<file path="src/rtl/quad_decoder.sv">
`default_nettype none
// ============================================================================
// Module  : quad_decoder
// Brief   : Synchronizes and debounces raw encoder A/B pins, decodes quadrature
//           direction and emits one-cycle cw/ccw step pulses and an err flag.
// Revision: 1.0 - initial release
// ============================================================================
module quad_decoder #(
    parameter int unsigned FILT_CYCLES     = 500,
    parameter int unsigned STEPS_PER_PULSE = 1
) (
    input  logic       clk,
    input  logic       reset,
    input  logic       a,
    input  logic       b,
    output logic       cw,
    output logic       ccw,
    output logic       err,
    output logic [1:0] ab_filt
);

    localparam logic [15:0]       c_CNT_MAX = 16'(FILT_CYCLES - 1);
    localparam logic signed [3:0] c_STEPS   = 4'(STEPS_PER_PULSE);

    typedef enum logic [0:0] {
        S_INIT  = 1'b0,
        S_TRACK = 1'b1
    } state_t;

    state_t             state_q, state_d;
    logic [1:0]         sync1_q, sync2_q;
    logic [1:0]         cand_q;
    logic [15:0]        cnt_q;
    logic [1:0]         ab_filt_q;
    logic [1:0]         old_q;
    logic               evt_q;
    logic signed [3:0]  acc_q, acc_d;
    logic signed [3:0]  w_acc_step;
    logic               cw_q, cw_d;
    logic               ccw_q, ccw_d;
    logic               err_q, err_d;
    logic               w_accept;

    // Next phase value when rotating clockwise (A leads B).
    function automatic logic [1:0] cw_next(input logic [1:0] v);
        logic [1:0] r;
        case (v)
            2'b00:   r = 2'b10;
            2'b10:   r = 2'b11;
            2'b11:   r = 2'b01;
            default: r = 2'b00;
        endcase
        return r;
    endfunction

    // INIT accepts the first stable value even if it matches the reset value.
    assign w_accept = (cnt_q == c_CNT_MAX) && (sync2_q == cand_q) &&
                      ((state_q == S_INIT) || (cand_q != ab_filt_q));

    always_ff @(posedge clk) begin
        if (reset) begin
            sync1_q   <= 2'b11;
            sync2_q   <= 2'b11;
            cand_q    <= 2'b11;
            cnt_q     <= '0;
            ab_filt_q <= 2'b11;
            old_q     <= 2'b11;
            evt_q     <= 1'b0;
        end else begin
            sync1_q <= {a, b};
            sync2_q <= sync1_q;
            if (sync2_q != cand_q) begin
                cand_q <= sync2_q;
                cnt_q  <= '0;
            end else if (cnt_q != c_CNT_MAX) begin
                cnt_q <= cnt_q + 16'd1;
            end
            evt_q <= 1'b0;
            if (w_accept) begin
                ab_filt_q <= cand_q;
                old_q     <= ab_filt_q;
                evt_q     <= (state_q == S_TRACK);
            end
        end
    end

    always_ff @(posedge clk) begin
        if (reset) begin
            state_q <= S_INIT;
            acc_q   <= '0;
            cw_q    <= 1'b0;
            ccw_q   <= 1'b0;
            err_q   <= 1'b0;
        end else begin
            state_q <= state_d;
            acc_q   <= acc_d;
            cw_q    <= cw_d;
            ccw_q   <= ccw_d;
            err_q   <= err_d;
        end
    end

    always_comb begin
        state_d    = state_q;
        acc_d      = acc_q;
        w_acc_step = acc_q;
        cw_d       = 1'b0;
        ccw_d      = 1'b0;
        err_d      = 1'b0;
        case (state_q)
            S_INIT: begin
                if (w_accept) begin
                    state_d = S_TRACK;
                end
            end
            default: begin
                if (evt_q) begin
                    // A reversal restarts the count from the new direction.
                    if (ab_filt_q == cw_next(old_q)) begin
                        w_acc_step = (acc_q < 4'sd0) ? 4'sd1 : acc_q + 4'sd1;
                        if (w_acc_step == c_STEPS) begin
                            cw_d  = 1'b1;
                            acc_d = '0;
                        end else begin
                            acc_d = w_acc_step;
                        end
                    end else if (old_q == cw_next(ab_filt_q)) begin
                        w_acc_step = (acc_q > 4'sd0) ? -4'sd1 : acc_q - 4'sd1;
                        if (w_acc_step == -c_STEPS) begin
                            ccw_d = 1'b1;
                            acc_d = '0;
                        end else begin
                            acc_d = w_acc_step;
                        end
                    end else begin
                        err_d = 1'b1;
                        acc_d = '0;
                    end
                end
            end
        endcase
    end

    assign cw      = cw_q;
    assign ccw     = ccw_q;
    assign err     = err_q;
    assign ab_filt = ab_filt_q;

endmodule
`default_nettype wire

</file>
<file path="config.mk">
export PLATFORM = ihp-sg13g2
export DESIGN_NAME = quad_decoder
export DESIGN_NICKNAME = d
export VERILOG_FILES = /design/src/rtl/quad_decoder.sv
export SDC_FILE = /design/constraint.sdc
export NUM_CORES = 1
export LEC_CHECK = 0
export ABC_AREA = 1
export BUFFER_PORTS_ARGS = -buffer_cell sg13g2_buf_2
export CAP_MARGIN = 20
export CORE_MARGIN = 24
export CORE_UTILIZATION = 64
export CTS_CLUSTER_DIAMETER = 100
export DETAILED_ROUTE_END_ITERATION = 6
export GPL_TIMING_DRIVEN = 1
export PLACE_DENSITY = 0.95
export SKIP_LAST_GASP = 1
export SLEW_MARGIN = 20
export SYNTH_ARGS = -nofsm -noshare
export SYNTH_HDL_FRONTEND = slang
export SYNTH_SLANG_ARGS = --single-unit
</file>
<file path="constraint.sdc">
create_clock -name clk -period 2 [get_ports clk]
set_clock_uncertainty 0.2 [all_clocks]
set_input_delay 0.5 -clock clk [delete_from_list [all_inputs] [get_ports clk]]
set_output_delay 0.5 -clock clk [all_outputs]
set_load 0.02 [all_outputs]
</file>
==> impl_results.md <==
* Synth Instances at 206
* Nets at 263
* WL per Instance at 17.38 µm
* Final Core Density at 0.7653
* Routed WL at 4553 µm
* Die area at 14,110 µm²
* CP required at 1.88 ns
* Slowest cell delay on critical path at 0.18 ns
* WS Path Type: input port to flip-flop
* Setup Buffers After CTS at 0
* GRT Total Usage at 0.04962
* Worst EP arrival at 1.21 ns
* Vias in the first global route at 1,329
* CTS Hold Bufs at 0
* Clk buf depth at 2
* Die Wd at 118.8 µm
* Worst skew pair latency at 0.22 ns
* WHS Endpoint: sync2_q[1]
* Yosys top cell area share at 0.5348
* End of the worst register-to-register path: old_q[0]
* Post_cts resized at 0
* Tightest Hold Check Type: flip-flop to flip-flop
* # diodes at 0
* Top-Level Pins at 9
* Reg-to-reg startpoint: cnt_q[6]
* RSZ-0062 raised after global routing: no
* DR iter-0 viols at 73
* Area leader, netlist: dfrbpq_1
* Row cnt at 18
* Worst Setup Start Kind: input port
* Yosys warnings at 1
* Pin count of the biggest net entering global routing at 9
* Final Hold Violating Endpoints at 0
* Vias at 1,344
* GP Congestion at 0.4795
* Final Slew Violations at 0
* Synth area leaders: dfrbpq_1, nand2_1, nor3_1, a21oi_1, nor2_1
* Final setup vio count at 0
* Layout area overhead at 14.60%
* Hold path depth at 1
* GRT overflow at 0
* Peak supply drop at 3772 µV
* Worst Path Max Fanout at 7
* Clk root buf: buf_4
* R2R depth at 7
* Dpl cells at 248
* Crit end category: flip-flop
* First-pass GRT wire length at 7603 µm
* Worst Setup SP: reset
* Initial antenna violation count at 0
* PD cells at 355.1 nW/µm²
* Final non-filler cell total at 262
* CTS Buf Count at 9
* Max-fanout violation count at 0
* Initial core utilization at 0.6678
* Worst-path cell chain: buf_2, inv_1, nand2_1, buf_1, nor4_1
* Post-layout min period at 1.327 ns
* Post-synth top cells: dfrbpq_1, nand2_1, inv_1
* Die height at 118.8 µm
* Syn_area_per_cell at 15.56 µm²
* # H-tree levels at 3
* Cell variety after synth at 22
* Synthesized flop and latch total at 35
* Hpwl dp at 3488 µm
* Drt drc at 0
* CTS tree: done
* Fill count at 216
* Share of post-route cells with drive strength above 1 at 0.1679
* Setup_tns at 0 ns
* Tcrit/Tclk final at 0.6634
* IO Port Bufs at 8
* FF/Latch Area at 1715 µm²
* Multi-input gate area at 1285 µm²
* F_max at 0.7537 GHz
* P_leak at 85.61 nW
* Via density per instance at 5.130
* R2R Setup Slk at 0.68 ns
* Leading register cell type out of synthesis: dfrbpq_1
* Critical-path top delay cell: nand2_1
* Max-cap viol count at 0
* Clk sinks at 35
* Tap Cells at 0
* Hold_sp: sync1_q[1]
* Core area at 4801 µm²
* Cell Area, Synth at 3206 µm²
* Register area share after synthesis at 0.5348
* Worst-path clk slew at 0.04 ns
* Outcome: finished, final reports clean
* First-pass DRT Iterations at 5
* Post-route ant nets at 0
* Slew @ Worst Pin at 0.2285 ns
* Rel. slew slack at 0.9089
==> worst max-delay path by stage <==
stage	cells after the start	endpoint	slack (ns)
3_3_place_gp	5	cnt_q[2]	0.52
4_1_cts	5	cnt_q[2]	0.68
2_1_floorplan	4	cnt_q[11]	0.81
6_report	5	cnt_q[2]	0.67
3_5_place_dp	5	cnt_q[2]	0.45
5_1_grt	7	old_q[1]	0.55
==> state kept, by name, indices dropped and copies added (netlist names) <==
| register | count |
|---|---|
| cnt_q | 16 |
| ccw | 1 |
| err | 1 |
| acc_q | 4 |
| sync1_q | 2 |
| ab_filt | 2 |
| old_q | 2 |
| sync2_q | 2 |
| state_q | 1 |
| cw | 1 |
| cand_q | 2 |
| evt_q | 1 |
==> worst max-delay path, delay by kind of cell <==
| kind | cells | cell delay [ns] |
|---|---|---|
| buffers and inverters | 3 | 0.37 |
| and+or+nand+nor | 2 | 0.33 |
==> power by group <==
part	switching [mW]	total, mW	internal, mW
sequential	0.00399	0.935	0.931
combinational	0.0239	0.0342	0.0102
clock	0.163	0.335	0.172
==> placed cells by master, fill, tap and decap left out, types with 9 or more instances in the layout <==
cell type / Yosys / layout
tiehi: 1 / 35
nor2_2: 10 / 10
inv_1: 19 / 24
dfrbpq_1: 35 / 35
a21oi_1: 14 / 14
nor3_1: 15 / 15
nand3_1: 13 / 13
nor2_1: 17 / 17
nand2_1: 35 / 35
buf_4: 1 / 9
==> layer usage <==
| metal | global-route usage | share of wire | vias to the layer above | wire length (µm) |
|---|---|---|---|---|
| Metal1 | - | - | 760 | - |
| Metal3 | 0.06483 | 0.38 | 14 | 1731 |
| Metal5 | 0 | 0 | - | 0 |
| Metal2 | 0.1434 | 0.60 | 570 | 2752 |
| Metal4 | 0 | 0.015 | 0 | 69 |
==> logic make-up (layout without fill, tap and decap cells) <==
kind of cell | Yosys count | in the layout | synth area share
buffers and inverters | 29 | 51 | 0.06225
xor gates and xnor gates | 9 | 9 | 0.04075
and+or+nand+nor | 115 | 115 | 0.3118
other | 1 | 35 | 0.002264
AOI/OAI and AO/OA | 17 | 17 | 0.04810
DFF | 35 | 35 | 0.5348
==> final cells by class <==
class                           count  share of cell area
Sequential cell                    35              0.4667
Timing Repair Buffer               10             0.02370
Clock buffer                        9             0.03556
Tie cell                           35             0.06914
Clock inverter                      5            0.007407
Multi-Input combinational cell    141              0.3496
Inverter                           27             0.04790
==> stage by stage <==
step	hold slack (ns)	power [mW]	cell area (µm²)	worst slack, ns
after floorplan	0.05261	0.9714	3453	0.8109
after global placement	0.05675	0.9766	3516	0.5184
after detailed placement	0.06176	0.9785	3516	0.4480
after CTS	0.07250	1.312	3674	0.6786
after global routing	0.08507	1.347	3674	0.5451
final	0.07336	1.305	3674	0.6733
Note: power is estimated with default switching activity, not from simulation.
